<file path="config.mk">
export PLATFORM = ihp-sg13g2
export DESIGN_NAME = pong_game_ctrl
export DESIGN_NICKNAME = d
export VERILOG_FILES = /design/src/rtl/pong_game_ctrl.sv
export SDC_FILE = /design/constraint.sdc
export NUM_CORES = 1
export LEC_CHECK = 0
export BUFFER_PORTS_ARGS = -buffer_cell sg13g2_buf_1
export CORE_MARGIN = 24
export CORE_UTILIZATION = 36
export DETAILED_ROUTE_END_ITERATION = 16
export SLEW_MARGIN = 20
export SYNTH_ARGS = -nofsm -noshare
export SYNTH_HDL_FRONTEND = slang
export SYNTH_SLANG_ARGS = --single-unit
export TNS_END_PERCENT = 20
</file>
<file path="constraint.sdc">
create_clock -name clk -period 3.3 [get_ports clk]
set_input_delay 0.99 -clock clk [delete_from_list [all_inputs] [get_ports clk]]
set_output_delay 0.99 -clock clk [all_outputs]
set_load 0.01 [all_outputs]
</file>
<file path="src/rtl/pong_game_ctrl.sv">
// Pong game controller: button synchronizers, serve/play/point/over FSM,
// paddle and ball motion with wall/paddle collisions, all advanced once per frame.
module pong_game_ctrl #(
    parameter int H_RES        = 640,
    parameter int V_RES        = 480,
    parameter int PADDLE_H     = 64,
    parameter int PADDLE_W     = 8,
    parameter int P1_X         = 16,
    parameter int P2_X         = 616,
    parameter int BALL_SIZE    = 8,
    parameter int BALL_SPEED   = 2,
    parameter int PADDLE_STEP  = 4,
    parameter int SERVE_FRAMES = 60,
    parameter int WIN_SCORE    = 9
) (
    input  logic       clk,
    input  logic       rst_n,
    input  logic       ena,
    input  logic       frame_tick,
    input  logic       p1_up,
    input  logic       p1_dn,
    input  logic       p2_up,
    input  logic       p2_dn,
    output logic [8:0] paddle1_y,
    output logic [8:0] paddle2_y,
    output logic [9:0] ball_x,
    output logic [8:0] ball_y,
    output logic [3:0] score1,
    output logic [3:0] score2,
    output logic [2:0] state,
    output logic       winner
);

    localparam int CW = $clog2(SERVE_FRAMES + 1);

    // 11-bit copies are for comparisons so sums can never wrap.
    localparam logic [10:0] STEP_W = 11'(PADDLE_STEP);
    localparam logic [10:0] PMAX_W = 11'(V_RES - PADDLE_H);
    localparam logic [10:0] VRES_W = 11'(V_RES);
    localparam logic [10:0] HRES_W = 11'(H_RES);
    localparam logic [10:0] BSZ_W  = 11'(BALL_SIZE);
    localparam logic [10:0] BSP_W  = 11'(BALL_SPEED);
    localparam logic [10:0] PH_W   = 11'(PADDLE_H);
    localparam logic [10:0] LHIT_W = 11'(P1_X + PADDLE_W);
    localparam logic [10:0] RHIT_W = 11'(P2_X);

    localparam logic [8:0] STEP_N    = 9'(PADDLE_STEP);
    localparam logic [8:0] PMAX_N    = 9'(V_RES - PADDLE_H);
    localparam logic [8:0] BSP_Y     = 9'(BALL_SPEED);
    localparam logic [8:0] YMAX_N    = 9'(V_RES - BALL_SIZE);
    localparam logic [8:0] BALL_Y0   = 9'((V_RES - BALL_SIZE) / 2);
    localparam logic [8:0] PADDLE_Y0 = 9'((V_RES - PADDLE_H) / 2);
    localparam logic [9:0] BSP_X     = 10'(BALL_SPEED);
    localparam logic [9:0] LHIT_X    = 10'(P1_X + PADDLE_W);
    localparam logic [9:0] RHIT_X    = 10'(P2_X - BALL_SIZE);
    localparam logic [9:0] XMAX_N    = 10'(H_RES - BALL_SIZE);
    localparam logic [9:0] BALL_X0   = 10'((H_RES - BALL_SIZE) / 2);
    localparam logic [3:0] WIN_N     = 4'(WIN_SCORE);
    localparam logic [CW-1:0] CNT_LOAD = CW'(SERVE_FRAMES);
    localparam logic [CW-1:0] CNT_ONE  = CW'(1);

    typedef enum logic [2:0] {
        IDLE  = 3'd0,
        SERVE = 3'd1,
        PLAY  = 3'd2,
        POINT = 3'd3,
        OVER  = 3'd4
    } state_t;

    state_t        state_q, state_d;
    logic [3:0]    sync_a, sync_b;
    logic          dx_q, dx_d, dy_q, dy_d, scorer_q, scorer_d;
    logic [CW-1:0] cnt_q, cnt_d;
    logic [8:0]    paddle1_d, paddle2_d, ball_y_d;
    logic [9:0]    ball_x_d;
    logic [3:0]    score1_d, score2_d, new_score;
    logic          winner_d, enter_serve, frame_upd, any_btn;
    logic [8:0]    p1_mv, p2_mv, nxt_y;
    logic [9:0]    nxt_x;
    logic          nxt_dx, nxt_dy, miss, ov1, ov2;
    logic [10:0]   bx_w, by_w, ny_w, p1_w, p2_w;

    function automatic logic [8:0] move_paddle(input logic [8:0] y, input logic up,
                                               input logic dn);
        move_paddle = y;
        if (up && !dn)
            move_paddle = ({2'b0, y} >= STEP_W) ? y - STEP_N : 9'd0;
        else if (dn && !up)
            move_paddle = ({2'b0, y} + STEP_W > PMAX_W) ? PMAX_N : y + STEP_N;
    endfunction

    assign state     = state_q;
    assign frame_upd = frame_tick && ena;
    assign any_btn   = |sync_b;

    always_ff @(posedge clk) begin
        if (!rst_n) begin
            sync_a    <= '0;
            sync_b    <= '0;
            state_q   <= IDLE;
            paddle1_y <= PADDLE_Y0;
            paddle2_y <= PADDLE_Y0;
            ball_x    <= BALL_X0;
            ball_y    <= BALL_Y0;
            score1    <= '0;
            score2    <= '0;
            winner    <= 1'b0;
            dx_q      <= 1'b1;
            dy_q      <= 1'b0;
            scorer_q  <= 1'b0;
            cnt_q     <= '0;
        end else begin
            sync_a    <= {p2_dn, p2_up, p1_dn, p1_up};
            sync_b    <= sync_a;
            state_q   <= state_d;
            paddle1_y <= paddle1_d;
            paddle2_y <= paddle2_d;
            ball_x    <= ball_x_d;
            ball_y    <= ball_y_d;
            score1    <= score1_d;
            score2    <= score2_d;
            winner    <= winner_d;
            dx_q      <= dx_d;
            dy_q      <= dy_d;
            scorer_q  <= scorer_d;
            cnt_q     <= cnt_d;
        end
    end

    // Candidate PLAY-frame motion: paddles first, then ball, then collisions.
    always_comb begin
        p1_mv  = move_paddle(paddle1_y, sync_b[0], sync_b[1]);
        p2_mv  = move_paddle(paddle2_y, sync_b[2], sync_b[3]);
        bx_w   = {1'b0, ball_x};
        by_w   = {2'b0, ball_y};
        nxt_y  = ball_y;
        nxt_dy = dy_q;
        if (!dy_q) begin
            if (by_w < BSP_W) begin
                nxt_y  = 9'd0;
                nxt_dy = 1'b1;
            end else begin
                nxt_y = ball_y - BSP_Y;
            end
        end else if (by_w + BSZ_W + BSP_W > VRES_W) begin
            nxt_y  = YMAX_N;
            nxt_dy = 1'b0;
        end else begin
            nxt_y = ball_y + BSP_Y;
        end
        ny_w = {2'b0, nxt_y};
        p1_w = {2'b0, p1_mv};
        p2_w = {2'b0, p2_mv};
        ov1  = (ny_w + BSZ_W > p1_w) && (ny_w < p1_w + PH_W);
        ov2  = (ny_w + BSZ_W > p2_w) && (ny_w < p2_w + PH_W);
        nxt_x  = ball_x;
        nxt_dx = dx_q;
        miss   = 1'b0;
        if (!dx_q) begin
            if (bx_w >= LHIT_W && bx_w <= LHIT_W + BSP_W && ov1) begin
                nxt_x  = LHIT_X;
                nxt_dx = 1'b1;
            end else if (bx_w < BSP_W) begin
                nxt_x = 10'd0;
                miss  = 1'b1;
            end else begin
                nxt_x = ball_x - BSP_X;
            end
        end else begin
            if (bx_w + BSZ_W <= RHIT_W && bx_w + BSZ_W + BSP_W >= RHIT_W && ov2) begin
                nxt_x  = RHIT_X;
                nxt_dx = 1'b0;
            end else if (bx_w + BSZ_W + BSP_W > HRES_W) begin
                nxt_x = XMAX_N;
                miss  = 1'b1;
            end else begin
                nxt_x = ball_x + BSP_X;
            end
        end
    end

    always_comb begin
        state_d     = state_q;
        paddle1_d   = paddle1_y;
        paddle2_d   = paddle2_y;
        ball_x_d    = ball_x;
        ball_y_d    = ball_y;
        score1_d    = score1;
        score2_d    = score2;
        winner_d    = winner;
        dx_d        = dx_q;
        dy_d        = dy_q;
        scorer_d    = scorer_q;
        cnt_d       = cnt_q;
        enter_serve = 1'b0;
        new_score   = (scorer_q ? score2 : score1) + 4'd1;
        if (frame_upd) begin
            unique case (state_q)
                IDLE: enter_serve = any_btn;
                SERVE: begin
                    paddle1_d = p1_mv;
                    paddle2_d = p2_mv;
                    cnt_d     = cnt_q - CNT_ONE;
                    if (cnt_q <= CNT_ONE) state_d = PLAY;
                end
                PLAY: begin
                    paddle1_d = p1_mv;
                    paddle2_d = p2_mv;
                    ball_x_d  = nxt_x;
                    ball_y_d  = nxt_y;
                    dx_d      = nxt_dx;
                    dy_d      = nxt_dy;
                    if (miss) begin
                        state_d  = POINT;
                        scorer_d = ~dx_q;
                    end
                end
                POINT: begin
                    if (scorer_q) score2_d = new_score;
                    else          score1_d = new_score;
                    if (new_score == WIN_N) begin
                        state_d  = OVER;
                        winner_d = scorer_q;
                    end else begin
                        enter_serve = 1'b1;
                    end
                end
                OVER: begin
                    if (any_btn) begin
                        score1_d    = 4'd0;
                        score2_d    = 4'd0;
                        enter_serve = 1'b1;
                    end
                end
                default: state_d = IDLE;
            endcase
        end
        // Serve aims at whoever conceded the last point; the first serve goes right.
        if (enter_serve) begin
            state_d  = SERVE;
            cnt_d    = CNT_LOAD;
            ball_x_d = BALL_X0;
            ball_y_d = BALL_Y0;
            dy_d     = ~dy_q;
            dx_d     = (state_q == IDLE) ? 1'b1 : ~scorer_q;
        end
    end

endmodule

</file>
Word-level counts from Yosys, hierarchy flattened
Cells that the tools add are included.

word-level totals
  bits in registers = 66
  latch bits = 0
  memory bits (writable) = 0
  bits in read-only memories = 0
  output and inout bits = 49
  memories kept = 0

operators by class
  $add $sub $neg = 19
  multipliers = 0
  divide/modulo/power cells = 0
  order comparisons = 17
  equality and inequality tests = 15
  shift operators = 0
  muxes and demuxes = 53
  bitwise logic cells = 5
  reductions and logical operators = 35

operator list
  operator                                                             count
  2-to-1 mux 9 bit                                                     11
  2-to-1 mux 10 bit                                                    5
  2-to-1 mux 1 bit                                                     23
  adder 9 x 3 -> 10 bit, second input constant                         2
  adder 9 x 4 -> 10 bit, second input constant                         2
  adder 9 x 7 -> 10 bit, second input constant                         2
  greater-than comparator 10 x 9 -> 1 bit, second input constant       2
  < comparator 9 x 10 -> 1 bit                                         2
  adder 9 x 3 -> 9 bit, second input constant                          2
  greater-or-equal comparator 9 x 3 -> 1 bit, second input constant    2
  2-to-1 mux 6 bit                                                     3
  subtractor 9 x 3 -> 9 bit, second input constant                     2
  2-to-1 mux 4 bit                                                     4
  case mux 4 bit (2 select lines)                                      2
  inequality test 2 bit, second input constant                         6
  case mux 3 bit (4 select lines)                                      1
  adder 10 x 2 -> 11 bit, second input constant                        1
  adder 10 x 4 -> 11 bit, second input constant                        1
  adder 11 x 2 -> 11 bit, second input constant                        1
  greater-or-equal comparator 11 x 10 -> 1 bit, second input constant  1
  greater-than comparator 11 x 10 -> 1 bit, second input constant      1
  greater-than comparator 11 x 9 -> 1 bit                              1
  greater-than comparator 11 x 9 -> 1 bit, second input constant       1
  <= comparator 11 x 10 -> 1 bit, second input constant                1
  31 further kinds                                                     65

Longest topological paths before layout
Gate-level depths: netlist of run 1.

  depth after elaboration = 15
  depth in mapped cells = 15
  mapped depth without buffers = 11

Worst setup path after synthesis of run 1
No wires, ideal clock.

  path type = input to register
  start point = input ena
  end point = register cnt_q[5]
  library setup time = 129 ps
  arrival = 2038 ps
  data required time = 3171 ps
  path slack = 1133 ps
  cell stages on the path = 10
  buffers on the path = 1
  path through = and2_1 > buf_1 > nand2_1 > nor3_1 > nor2b_1 > inv_1 > nor3_1 > nor2b_1 > xnor2_1 > a21oi_1

on the way
  word-level cells in the longest chain between the ends = 4
  elaborated cells on any way between the ends = 6

RTL lines
  item                                  line  RTL
  start, declared                       18    input logic ena,
  logical AND 1 bit (*)                 93    assign frame_upd = frame_tick && ena;
  2-to-1 mux 1 bit                      197   if (frame_upd) begin
  nonzero test 2 bit (no source line)   -
  AND reduction 2 bit (no source line)  -
  end signal, assigned                  126   cnt_q <= cnt_d;
  end, declared                         73    logic [CW-1:0] cnt_q, cnt_d;

Every way passes the cells marked *; elsewhere a longest branch is shown, timed or not.
A chain may end at the register's enable or synchronous reset.

Final worst setup path of run 1
  start point = register ball_y[1]
  end point = register ball_x[1]

on the way
  word-level cells in the longest chain between the ends = 11
  elaborated cells on any way between the ends = 21

RTL lines
  item                                                                                                       line      RTL
  start, declared                                                                                            27        output logic [8:0] ball_y,
  start signal, assigned                                                                                     119       ball_y <= ball_y_d;
  adder 9 x 4 -> 10 bit                                                                                      145       end else if (by_w + BSZ_W + BSP_W > VRES_W) begin
  adder 10 x 2 -> 11 bit                                                                                     145
  greater-than comparator 11 x 9 -> 1 bit                                                                    145
  2-to-1 mux 9 bit                                                                                           145
  2-to-1 mux 9 bit (*)                                                                                       138       if (!dy_q) begin
  adder 9 x 4 -> 10 bit                                                                                      154, 155
  greater-than comparator 11 x 9 -> 1 bit / greater-than comparator 10 x 9 -> 1 bit (equally long branches)  154, 155
  logical AND 1 bit (on tied branches)                                                                       154, 155
  logical AND 1 bit (on tied branches)                                                                       160, 170
  2-to-1 mux 10 bit (on tied branches)                                                                       160, 170
  2-to-1 mux 10 bit (*)                                                                                      159       if (!dx_q) begin
  end signal, assigned                                                                                       118       ball_x <= ball_x_d;
  end, declared                                                                                              26        output logic [9:0] ball_x,

Marks and branches as above.

==> reports/summary.md, run 1 <==
• **most numerous cell types in the synthesized netlist** sg13g2_o21ai_1 (91), sg13g2_nand2_1 (81), sg13g2_a21oi_1 (74)
• **cell class contributing the biggest share of worst-path delay** compound AO/OA/AOI/OAI gates
• **Initial Util** 0.369
• **core footprint** 29600 um^2
• **pin slew with the least headroom to its limit** 0.632 ns
• **vias in the first global route** 5637
• **Worst Path Required** 3.48 ns
• **Sinks on Clock Net** 65
• **H-tree levels** 4
• **largest fanout on the critical path** 8
• **setup TNS after final layout** 0 ns
• **floorplan die height** 222 um
• **clock buffers created by TritonCTS** 17
• **max-cap check violation count** 0
• **clock tree from TritonCTS** done
• **initial antenna violation count** 0
• **Top-Level Pins** 57
• **stage delay of the slowest cell on the critical path** 0.48 ns
• **clock latency reported for the late side of the worst-skew pair** 0.30 ns
• **global routing usage on Metal4** 0.000360
• **Yosys cell types** 42
• **Buffers & Inverters on Critical Path** 2
• **Critical Path Slowest Stage Cell** sg13g2_a221oi_1
• **peak clock frequency supported by timing** 0.375 GHz
• **gate count of the mapped netlist** 836
• **final critical-path share of the clock period** 0.809
• **global routing usage on Metal2** 0.154
• **portion of synthesized cell area occupied by the leading cell type** 0.292
• **initial detailed-routing violation count** 333
• **width of the die** 222 um
• **Data arrival, critical path** 2.85 ns
• **Routability Congestion** 0.477
• **most numerous cell in the Yosys netlist** sg13g2_o21ai_1
• **post-route design area** 11800 um^2
• **setup repair after global routing missed its margin** false
• **Final Critical Period** 2.67 ns
• **crit path launch type** flop
• **clock-pin slew on the worst setup and hold paths** 0.03 ns
• **Yosys warnings** 1
• **Bufs on Longest Clock Path** 2
• **top cells by area, synth** sg13g2_dfrbpq_1 (29%), sg13g2_o21ai_1 (7.6%), sg13g2_a21oi_1 (6.2%)
• **number of buffers inserted by hold repair at cts** 0
• **Metal3 routing resource usage after global routing** 0.100
• **normalized max-slew margin** 0.748
• **Cell Pwr Density** 188 nW/um^2
• **buffers inserted during post-CTS setup optimization** 0
• **largest net degree at the start of global routing** 17
• **Max Slew Vio Count** 0
• **global-route wire length before repair** 35900 um
• **CP Cell Sequence** buf_1 > buf_1 > and3_2 > nand4_1 > a221oi_1 > and3_2 > nor2_1 > o21ai_1 > nand2b_1 > nand2_1 > a221oi_1 > nor4_1 > a21o_1
• **post-detailed-route DRC marker count** 0
• **IR Drop Worst-Case VDD** 8730 uV
• **flops & latches, synth** 65
• **leakage** 1150 nW
• **class of the tightest hold or removal check** reg -> reg
• **layout net count** 944
• **worst setup skew after layout** 0.00700 ns
• **GRT Resource Usage Total** 0.0622
• **part of the Yosys area used for sequential elements** 0.292
• **total wire length after detailed routing** 23000 um
• **kind of critical path** reg -> reg
• **full die area** 49300 um^2
• **via count** 5923
• **area leader, netlist** sg13g2_dfrbpq_1
• **final setup violation count** 0
• **CTS root buffer** sg13g2_buf_8
• **dpl cell area** 10900 um^2
• **status** complete, but fails checks
• **placed wire-length estimate after detailed placement** 17900 um
• **hold violation total from the final report** 0
• **violations in the final reports** fanout limit
• **mean post-synth cell area** 13.0 um^2
• **grt peak-use layer** Metal2
• **area of the mapped netlist** 10900 um^2
• **total congestion overflow after global routing** 0
• **Row Count** 45
• **predominant post-synthesis flop cell** sg13g2_dfrbpq_1
• **TAP cells** 0
• **Worst Setup End Kind** flop
• **number of buffers inserted by port buffering** 55
• **number of gates given a new drive strength after cts** 0
• **first-pass iteration count of the detailed router** 5
• **Vias/cell** 6.24
• **Avg WL per Cell** 24.3 um
• **Detail Route Antenna Nets** 0
• **fraction of layout cells with a size suffix above 1** 0.0527
• **antenna diode count** 0
• **pins over their fanout limit** 1
• **area growth from synthesis to layout** 8.01%
## stage by stage
| stage | std cells | utilization | worst slack (ns) | power, W | hold slack (ns) |
|---|---|---|---|---|---|
| after floorplan | 900 | - | 1.13 | 0.00115 | 0.249 |
| after global placement | 917 | 0.370 | 0.743 | 0.00116 | 0.250 |
| after detailed placement | 917 | 0.370 | 0.693 | 0.00116 | 0.252 |
| after CTS | 949 | 0.398 | 0.645 | 0.00223 | 0.260 |
| after global routing | 949 | 0.398 | 0.392 | 0.00228 | 0.262 |
| final | 949 | 0.398 | 0.630 | 0.00221 | 0.259 |
## worst paths after layout
check / to / slack (ns) / startpoint / cells past startpoint
setup / recovery: ball_x[1]$_SDFFE_PP0P_ / 0.63 / ball_y[1]$_SDFFE_PP0P_ / 13
hold / removal: sync_b[0]$_SDFF_PN0_ / 0.26 / sync_a[0]$_SDFF_PN0_ / 1
setup reg to reg: ball_x[1]$_SDFFE_PP0P_ / 0.63 / ball_y[1]$_SDFFE_PP0P_ / 13
hold reg to reg: sync_b[0]$_SDFF_PN0_ / 0.26 / sync_a[0]$_SDFF_PN0_ / 1
## kinds of logic (layout without fill, tap and decap cells)
kind of cell | Yosys count | in the layout | share of synthesized area
and+or+nand+nor | 392 | 392 | 0.331
AOI/OAI and AO/OA | 235 | 235 | 0.221
buffers and inverters | 120 | 169 | 0.125
DFF | 65 | 65 | 0.292
xor gates and xnor gates | 21 | 21 | 0.0280
other | 2 | 66 | 0.00133
muxes | 1 | 1 | 0.00167
## flip-flops by register name (all words and copies together), names as in the netlist
name and cells:
ball_x 9, ball_y 9, paddle1_y 9, paddle2_y 9, cnt_q 6, score1 4, score2 4, sync_a 4
sync_b 4, state 3, dx_q 1, dy_q 1, scorer_q 1, winner 1
## placed cells by master (no fill, tap or decap), types with 12 or more instances in the layout
cell type,synthesis,routed
sg13g2_a21o_1,18,18
sg13g2_a21oi_1,74,74
sg13g2_a221oi_1,23,23
sg13g2_a22oi_1,20,20
sg13g2_and2_1,41,41
sg13g2_buf_1,39,107
sg13g2_buf_16,5,16
sg13g2_dfrbpq_1,65,65
sg13g2_inv_1,30,45
sg13g2_nand2_1,81,81
sg13g2_nand2b_1,22,22
sg13g2_nand3_1,37,37
sg13g2_nand4_1,17,17
sg13g2_nor2_1,72,72
sg13g2_nor2b_1,20,20
sg13g2_nor3_1,23,23
sg13g2_nor4_1,15,15
sg13g2_o21ai_1,91,91
sg13g2_or2_1,12,12
sg13g2_tiehi,1,65
sg13g2_xnor2_1,16,16
## routing by layer
metal | vias to the layer above | share of wire | routed length (um)
Metal5 | - | 0.0023 | 53
Metal3 | 124 | 0.44 | 10200
Metal4 | 7 | 0.027 | 626
Metal1 | 3108 | - | -
Metal2 | 2684 | 0.53 | 12100
## power breakdown
part | switching, W | internal [W]
combinational | 0.0000673 | 0.0000349
sequential | 0.00000582 | 0.00105
clock | 0.000319 | 0.000739
## layout make-up
cell class	count	area [um^2]
Clock inverter	15	81.6
Tie cell	66	479
Clock buffer	17	749
Multi-Input combinational cell	649	6340
Sequential cell	65	3180
Timing Repair Buffer	107	777
Inverter	30	163
Fill cell	1939	17800
(Power assumes the default switching activity.)
==> inputs of run 2 (changes only) <==
==> constraint.sdc (replaced) <==
create_clock -name clk -period 2.8 [get_ports clk]
set_input_delay 0.84 -clock clk [delete_from_list [all_inputs] [get_ports clk]]
set_output_delay 0.84 -clock clk [all_outputs]
set_load 0.01 [all_outputs]
==> run 2 against run 1 <==
Effect of this change: the run still ends with fanout limit unresolved; largest cell class unchanged; flip-flop and latch count unchanged; critical path depth decreased by 1; combinational power increased by 20%.
==> reports/summary.md, run 2 (synthesized netlist as in run 1, its figures left out) <==
• **status** complete, but fails checks
• **violations in the final reports** fanout limit
• **number of gates given a new drive strength after cts** 0
• **via count** 5997
• **leading cell type in the layout, fill and taps excluded** sg13g2_buf_1
• **number of buffers inserted by hold repair at cts** 0
• **initial detailed-routing violation count** 340
• **total wire length after detailed routing** 23000 um
• **Worst Path Required** 2.98 ns
• **most frequent cells in the layout** sg13g2_buf_1 (106), sg13g2_o21ai_1 (91), sg13g2_nand2_1 (81), sg13g2_a21oi_1 (74), sg13g2_nor2_1 (72)
• **CTS root buffer** sg13g2_buf_8
• **Detail Route Antenna Nets** 0
• **cell internal power dissipation** 0.00215 W
• **clock-pin slew on the worst setup and hold paths** 0.03 ns
• **kind of critical path** reg -> reg
• **Switching Fraction** 0.177
• **global-route wire length before repair** 36700 um
• **IR Drop Worst-Case VDD** 4450 uV
• **Metal4 routed wirelength** 804 um
• **clock tree from TritonCTS** done
• **core footprint** 29600 um^2
• **vias in the first global route** 5892
• **leakage** 1140 nW
• **final critical-path share of the clock period** 0.903
• **normalized max-slew margin** 0.830
• **hold violation total from the final report** 0
• **worst setup skew after layout** 0.00408 ns
• **placed wire-length estimate after detailed placement** 18000 um
• **core utilization of the finished layout** 0.400
• **class of the tightest hold or removal check** reg -> reg
• **pins over their fanout limit** 1
• **GRT Resource Usage Total** 0.0636
• **Bufs on Longest Clock Path** 2
• **Initial Util** 0.369
• **Design Power** 0.00261 W
• **largest net degree at the start of global routing** 17
• **TAP cells** 0
• **first-pass iteration count of the detailed router** 4
• **pin slew with the least headroom to its limit** 0.425 ns
• **Max Slew Vio Count** 0
• **crit path launch type** flop
• **power share of the combinational group** 0.047
• **Metal3 wire length** 10400 um
• **number of buffers inserted by port buffering** 55
• **Worst Setup End Kind** flop
• **setup TNS after final layout** 0 ns
• **post-route Metal2 wirelength** 11800 um
• **buffers inserted during post-CTS setup optimization** 0
• **Sinks on Clock Net** 65
• **pre-CTS WS** 0.336 ns
• **H-tree levels** 4
• **setup repair after global routing missed its margin** false
• **layout net count** 948
• **Row Count** 45
• **Cell Pwr Density** 221 nW/um^2
• **share of total power in sequential cells** 0.475
• **floorplan die height** 222 um
• **area growth from synthesis to layout** 8.36%
• **post-placement cell count** 921
• **post-detailed-route DRC marker count** 0
• **switching power** 0.000462 W
• **Top-Level Pins** 57
• **width of the die** 222 um
• **largest fanout on the critical path** 8
• **Routability Congestion** 0.477
• **Vias/cell** 6.29
• **peak clock frequency supported by timing** 0.395 GHz
• **Avg WL per Cell** 24.1 um
• **final setup violation count** 0
• **final standard cell count with taps included and fillers excluded** 953
• **antenna diode count** 0
• **initial antenna violation count** 0
• **total congestion overflow after global routing** 0
• **Data arrival, critical path** 2.71 ns
• **clock buffers created by TritonCTS** 17
• **max-cap check violation count** 0
• **Worst Setup Slack, final** 0.271 ns
• **full die area** 49300 um^2
• **clock latency reported for the late side of the worst-skew pair** 0.30 ns
• **part of the total power dissipated in the clock network** 0.478
• **Final Critical Period** 2.53 ns
• **fraction of layout cells with a size suffix above 1** 0.0577
==> run 2: layout make-up <==
cell class	count	area, um^2
Fill cell	1970	17700
Multi-Input combinational cell	649	6340
Sequential cell	65	3180
Timing Repair Buffer	111	815
Clock buffer	17	749
Tie cell	66	479
Inverter	30	163
Clock inverter	15	81.6
==> run 2: worst paths after layout <==
kind	from	endpoint	slack, ns	cells after the start
worst min-delay path	sync_a[0]$_SDFF_PN0_	sync_b[0]$_SDFF_PN0_	0.26	1
worst max-delay path	ball_y[1]$_SDFFE_PP0P_	ball_x[1]$_SDFFE_PP0P_	0.27	12
worst min register to register	sync_a[0]$_SDFF_PN0_	sync_b[0]$_SDFF_PN0_	0.26	1
worst max register to register	ball_y[1]$_SDFFE_PP0P_	ball_x[1]$_SDFFE_PP0P_	0.27	12
==> run 2: power by group through the flow <==
stage / logic (W) / clock network, W / registers [W]
detailed placement: 0.000120 / 0 / 0.00125
global placement: 0.000120 / 0 / 0.00125
global route: 0.000138 / 0.00132 / 0.00124
finish: 0.000122 / 0.00125 / 0.00124
floorplan: 0.000105 / 0 / 0.00125
CTS: 0.000120 / 0.00128 / 0.00124
==> run 2: routing by layer <==
metal	vias up	share of wire	global-route usage
Metal1	3117	-	-
Metal2	2745	0.51	0.156
Metal3	133	0.45	0.103
Metal4	2	0.035	0.00126
Metal5	-	0.00044	0
==> run 2: worst max-delay path, cell delays in order, from the launching register on <==
cell,delay [ns]
sg13g2_dfrbpq_1,0.17
sg13g2_buf_1,0.16
sg13g2_nor3_2,0.29
sg13g2_nand3_1,0.35
sg13g2_nor2_2,0.18
sg13g2_or3_1,0.22
sg13g2_nand2_1,0.08
sg13g2_a221oi_1,0.14
sg13g2_a221oi_1,0.08
sg13g2_or4_1,0.23
sg13g2_a221oi_1,0.27
sg13g2_o21ai_1,0.12
sg13g2_a21o_1,0.12
==> run 2: stage by stage <==
step	cell area (um^2)	hold WS, ns
final	11800	0.259
after global routing	11800	0.262
after floorplan	11400	0.249
after detailed placement	11000	0.252
after global placement	11000	0.250
after CTS	11800	0.261
==> inputs of run 3 (changes only) <==
--- a/config.mk
+++ b/config.mk
@@ -5,6 +5,7 @@
 export SDC_FILE = /design/constraint.sdc
 export NUM_CORES = 1
 export LEC_CHECK = 0
+export ABC_AREA = 1
 export BUFFER_PORTS_ARGS = -buffer_cell sg13g2_buf_1
 export CORE_MARGIN = 24
 export CORE_UTILIZATION = 36
==> run 3 against run 2 <==
Effect of this change: the flow still finishes with violations (fanout limit); synthesized cell count down 6.9%; flip-flop and latch count unchanged; setup slack improved by 0.22 ns; cell area decreased by 9.2%; sequential share of layout area grew 2.7 points; cell count fell by 3.1%; largest power group is now registers.
==> reports/summary.md, run 3 <==
• **status** complete, but fails checks
• **via count** 5055
• **Cell Pwr Density** 257 nW/um^2
• **IR Drop Worst-Case VDD** 8290 uV
• **pins over their fanout limit** 1
• **core utilization of the finished layout** 0.434
• **number of buffers inserted by port buffering** 55
• **Worst Setup End Kind** flop
• **flops & latches, synth** 65
• **largest net degree at the start of global routing** 17
• **crit path launch type** flop
• **predominant post-synthesis flop cell** sg13g2_dfrbpq_1
• **final setup violation count** 0
• **power share of the combinational group** 0.081
• **Max Slew Vio Count** 0
• **clock buffers created by TritonCTS** 17
• **gate count of the mapped netlist** 778
• **area of the mapped netlist** 9160 um^2
• **hold violation total from the final report** 0
• **CTS root buffer** sg13g2_buf_8
• **global-route wire length before repair** 30400 um
• **max-cap check violation count** 0
• **top cells by area, synth** sg13g2_dfrbpq_1 (35%), sg13g2_nand2_1 (12%), sg13g2_a21oi_1 (8.1%)
• **Data arrival, critical path** 2.48 ns
• **core footprint** 24700 um^2
• **normalized max-slew margin** 0.809
• **leakage** 901 nW
• **vias in the first global route** 4983
• **Avg WL per Cell** 20.8 um
• **cell internal power dissipation** 0.00221 W
• **Design Power** 0.00275 W
• **pin slew with the least headroom to its limit** 0.478 ns
• **post-route design area** 10700 um^2
• **part of the Yosys area used for sequential elements** 0.348
• **share of total power in sequential cells** 0.465
• **Yosys warnings** 1
• **total congestion overflow after global routing** 0
• **switching power** 0.000545 W
• **width of the die** 208 um
• **placed wire-length estimate after detailed placement** 15300 um
• **most numerous cell in the Yosys netlist** sg13g2_nand2_1
• **first-pass iteration count of the detailed router** 4
• **leading cell type in the layout, fill and taps excluded** sg13g2_nand2_1
• **initial detailed-routing violation count** 231
• **antenna diode count** 0
• **Switching Fraction** 0.198
• **Bufs on Longest Clock Path** 2
• **class of the tightest hold or removal check** reg -> reg
• **part of the total power dissipated in the clock network** 0.453
• **floorplan die height** 208 um
• **Sinks on Clock Net** 65
• **Yosys cell types** 34
• **H-tree levels** 4
• **GRT Resource Usage Total** 0.0615
• **Row Count** 41
• **clock-pin slew on the worst setup and hold paths** 0.03 ns
• **Metal4 routed wirelength** 370 um
• **Routability Congestion** 0.470
• **area leader, netlist** sg13g2_dfrbpq_1
• **Detail Route Antenna Nets** 0
• **mean post-synth cell area** 11.8 um^2
• **Initial Util** 0.371
• **Final Critical Period** 2.31 ns
• **setup repair after global routing missed its margin** false
• **setup TNS after final layout** 0 ns
• **total wire length after detailed routing** 19200 um
• **Worst Path Required** 2.97 ns
• **peak clock frequency supported by timing** 0.434 GHz
• **post-detailed-route DRC marker count** 0
• **clock latency reported for the late side of the worst-skew pair** 0.31 ns
• **buffers inserted during post-CTS setup optimization** 0
• **post-route Metal2 wirelength** 10500 um
• **full die area** 43100 um^2
• **TAP cells** 0
• **fill cell total of the finished layout** 1634
• **largest fanout on the critical path** 8
• **portion of synthesized cell area occupied by the leading cell type** 0.348
• **violations in the final reports** fanout limit
• **Metal3 wire length** 8330 um
• **Vias/cell** 5.48
• **kind of critical path** reg -> reg
• **most numerous cell types in the synthesized netlist** sg13g2_nand2_1 (157), sg13g2_inv_1 (107), sg13g2_nor2_1 (99)
• **most frequent cells in the layout** sg13g2_nand2_1 (157), sg13g2_inv_1 (122), sg13g2_nor2_1 (99), sg13g2_a21oi_1 (82), sg13g2_buf_1 (74)
• **fraction of layout cells with a size suffix above 1** 0.0563
• **area growth from synthesis to layout** 17.0%
• **worst setup skew after layout** 0.0181 ns
• **Top-Level Pins** 57
• **number of gates given a new drive strength after cts** 0
• **final critical-path share of the clock period** 0.823
• **number of buffers inserted by hold repair at cts** 0
• **clock tree from TritonCTS** done
• **initial antenna violation count** 0
• **dpl cell area** 9890 um^2
• **layout net count** 918
==> run 3: final cells by class <==
class | count | area (um^2) | area share
clock buffer | 17 | 749 | 0.0699
clock inverter | 15 | 81.6 | 0.00762
inverter | 112 | 622 | 0.0580
multi-input combinational | 574 | 5070 | 0.473
sequential | 65 | 3180 | 0.297
tie | 66 | 479 | 0.0447
timing repair buffer | 74 | 537 | 0.0501
==> run 3: power groups by stage <==
stage / combinational [W] / clock, W / sequential, W
4_1_cts: 0.000224 / 0.00127 / 0.00128
5_1_grt: 0.000256 / 0.00131 / 0.00128
6_report: 0.000224 / 0.00125 / 0.00128
3_3_place_gp: 0.000222 / 0 / 0.00129
2_1_floorplan: 0.000172 / 0 / 0.00129
3_5_place_dp: 0.000223 / 0 / 0.00129
==> run 3: stage by stage <==
| step | setup slack, ns | hold slack, ns | std cells |
|---|---|---|---|
| finish | 0.495 | 0.249 | 923 |
| CTS | 0.499 | 0.253 | 923 |
| global route | 0.196 | 0.253 | 923 |
| floorplan | 0.960 | 0.241 | 842 |
| detailed placement | 0.528 | 0.247 | 891 |
| global placement | 0.548 | 0.244 | 891 |
==> run 3: final timing paths <==
path / start / endpoint / slack (ns) / cells after the start
setup / recovery: ball_y[1]$_SDFFE_PP0P_ / ball_x[3]$_SDFFE_PP1P_ / 0.49 / 21
hold / removal: sync_a[3]$_SDFF_PN0_ / sync_b[3]$_SDFF_PN0_ / 0.25 / 2
setup reg to reg: ball_y[1]$_SDFFE_PP0P_ / ball_x[3]$_SDFFE_PP1P_ / 0.49 / 21
hold reg to reg: sync_a[3]$_SDFF_PN0_ / sync_b[3]$_SDFF_PN0_ / 0.25 / 2
==> run 3: metal layers <==
layer,up-vias,share of wire,track usage
Metal1,2771,-,-
Metal2,2210,0.55,0.153
Metal3,74,0.43,0.0985
Metal4,0,0.019,0.000103
Metal5,-,0,0
==> run 3: logic make-up after synthesis <==
| group | share of synthesized area |
|---|---|
| flip-flops | 0.348 |
| buffers and inverters | 0.0978 |
| XOR/XNOR | 0.0428 |
| other | 0.00158 |
| AND/OR/NAND/NOR | 0.340 |
| AO/OA/AOI/OAI | 0.170 |
==> run 3: worst max-delay path, cell delays in order, from the launching register on <==
cell             delay [ns]
sg13g2_dfrbpq_1        0.22
sg13g2_nor2_2          0.11
sg13g2_nand3_1         0.15
sg13g2_nor3_2          0.14
sg13g2_nand3_1         0.24
sg13g2_nor2_2          0.17
sg13g2_nor2_1          0.08
sg13g2_buf_1           0.17
sg13g2_xnor2_1         0.18
sg13g2_nand2b_2        0.05
sg13g2_nand3_1         0.07
sg13g2_nand2_1         0.06
sg13g2_nand2_2         0.05
sg13g2_nand2_2         0.04
sg13g2_nand2_2         0.05
sg13g2_nand2_2         0.03
sg13g2_nand3_1         0.13
sg13g2_nand2_2         0.07
sg13g2_nand2_2         0.05
sg13g2_nand2_2         0.04
sg13g2_nand2_2         0.04
sg13g2_nand2_1         0.04
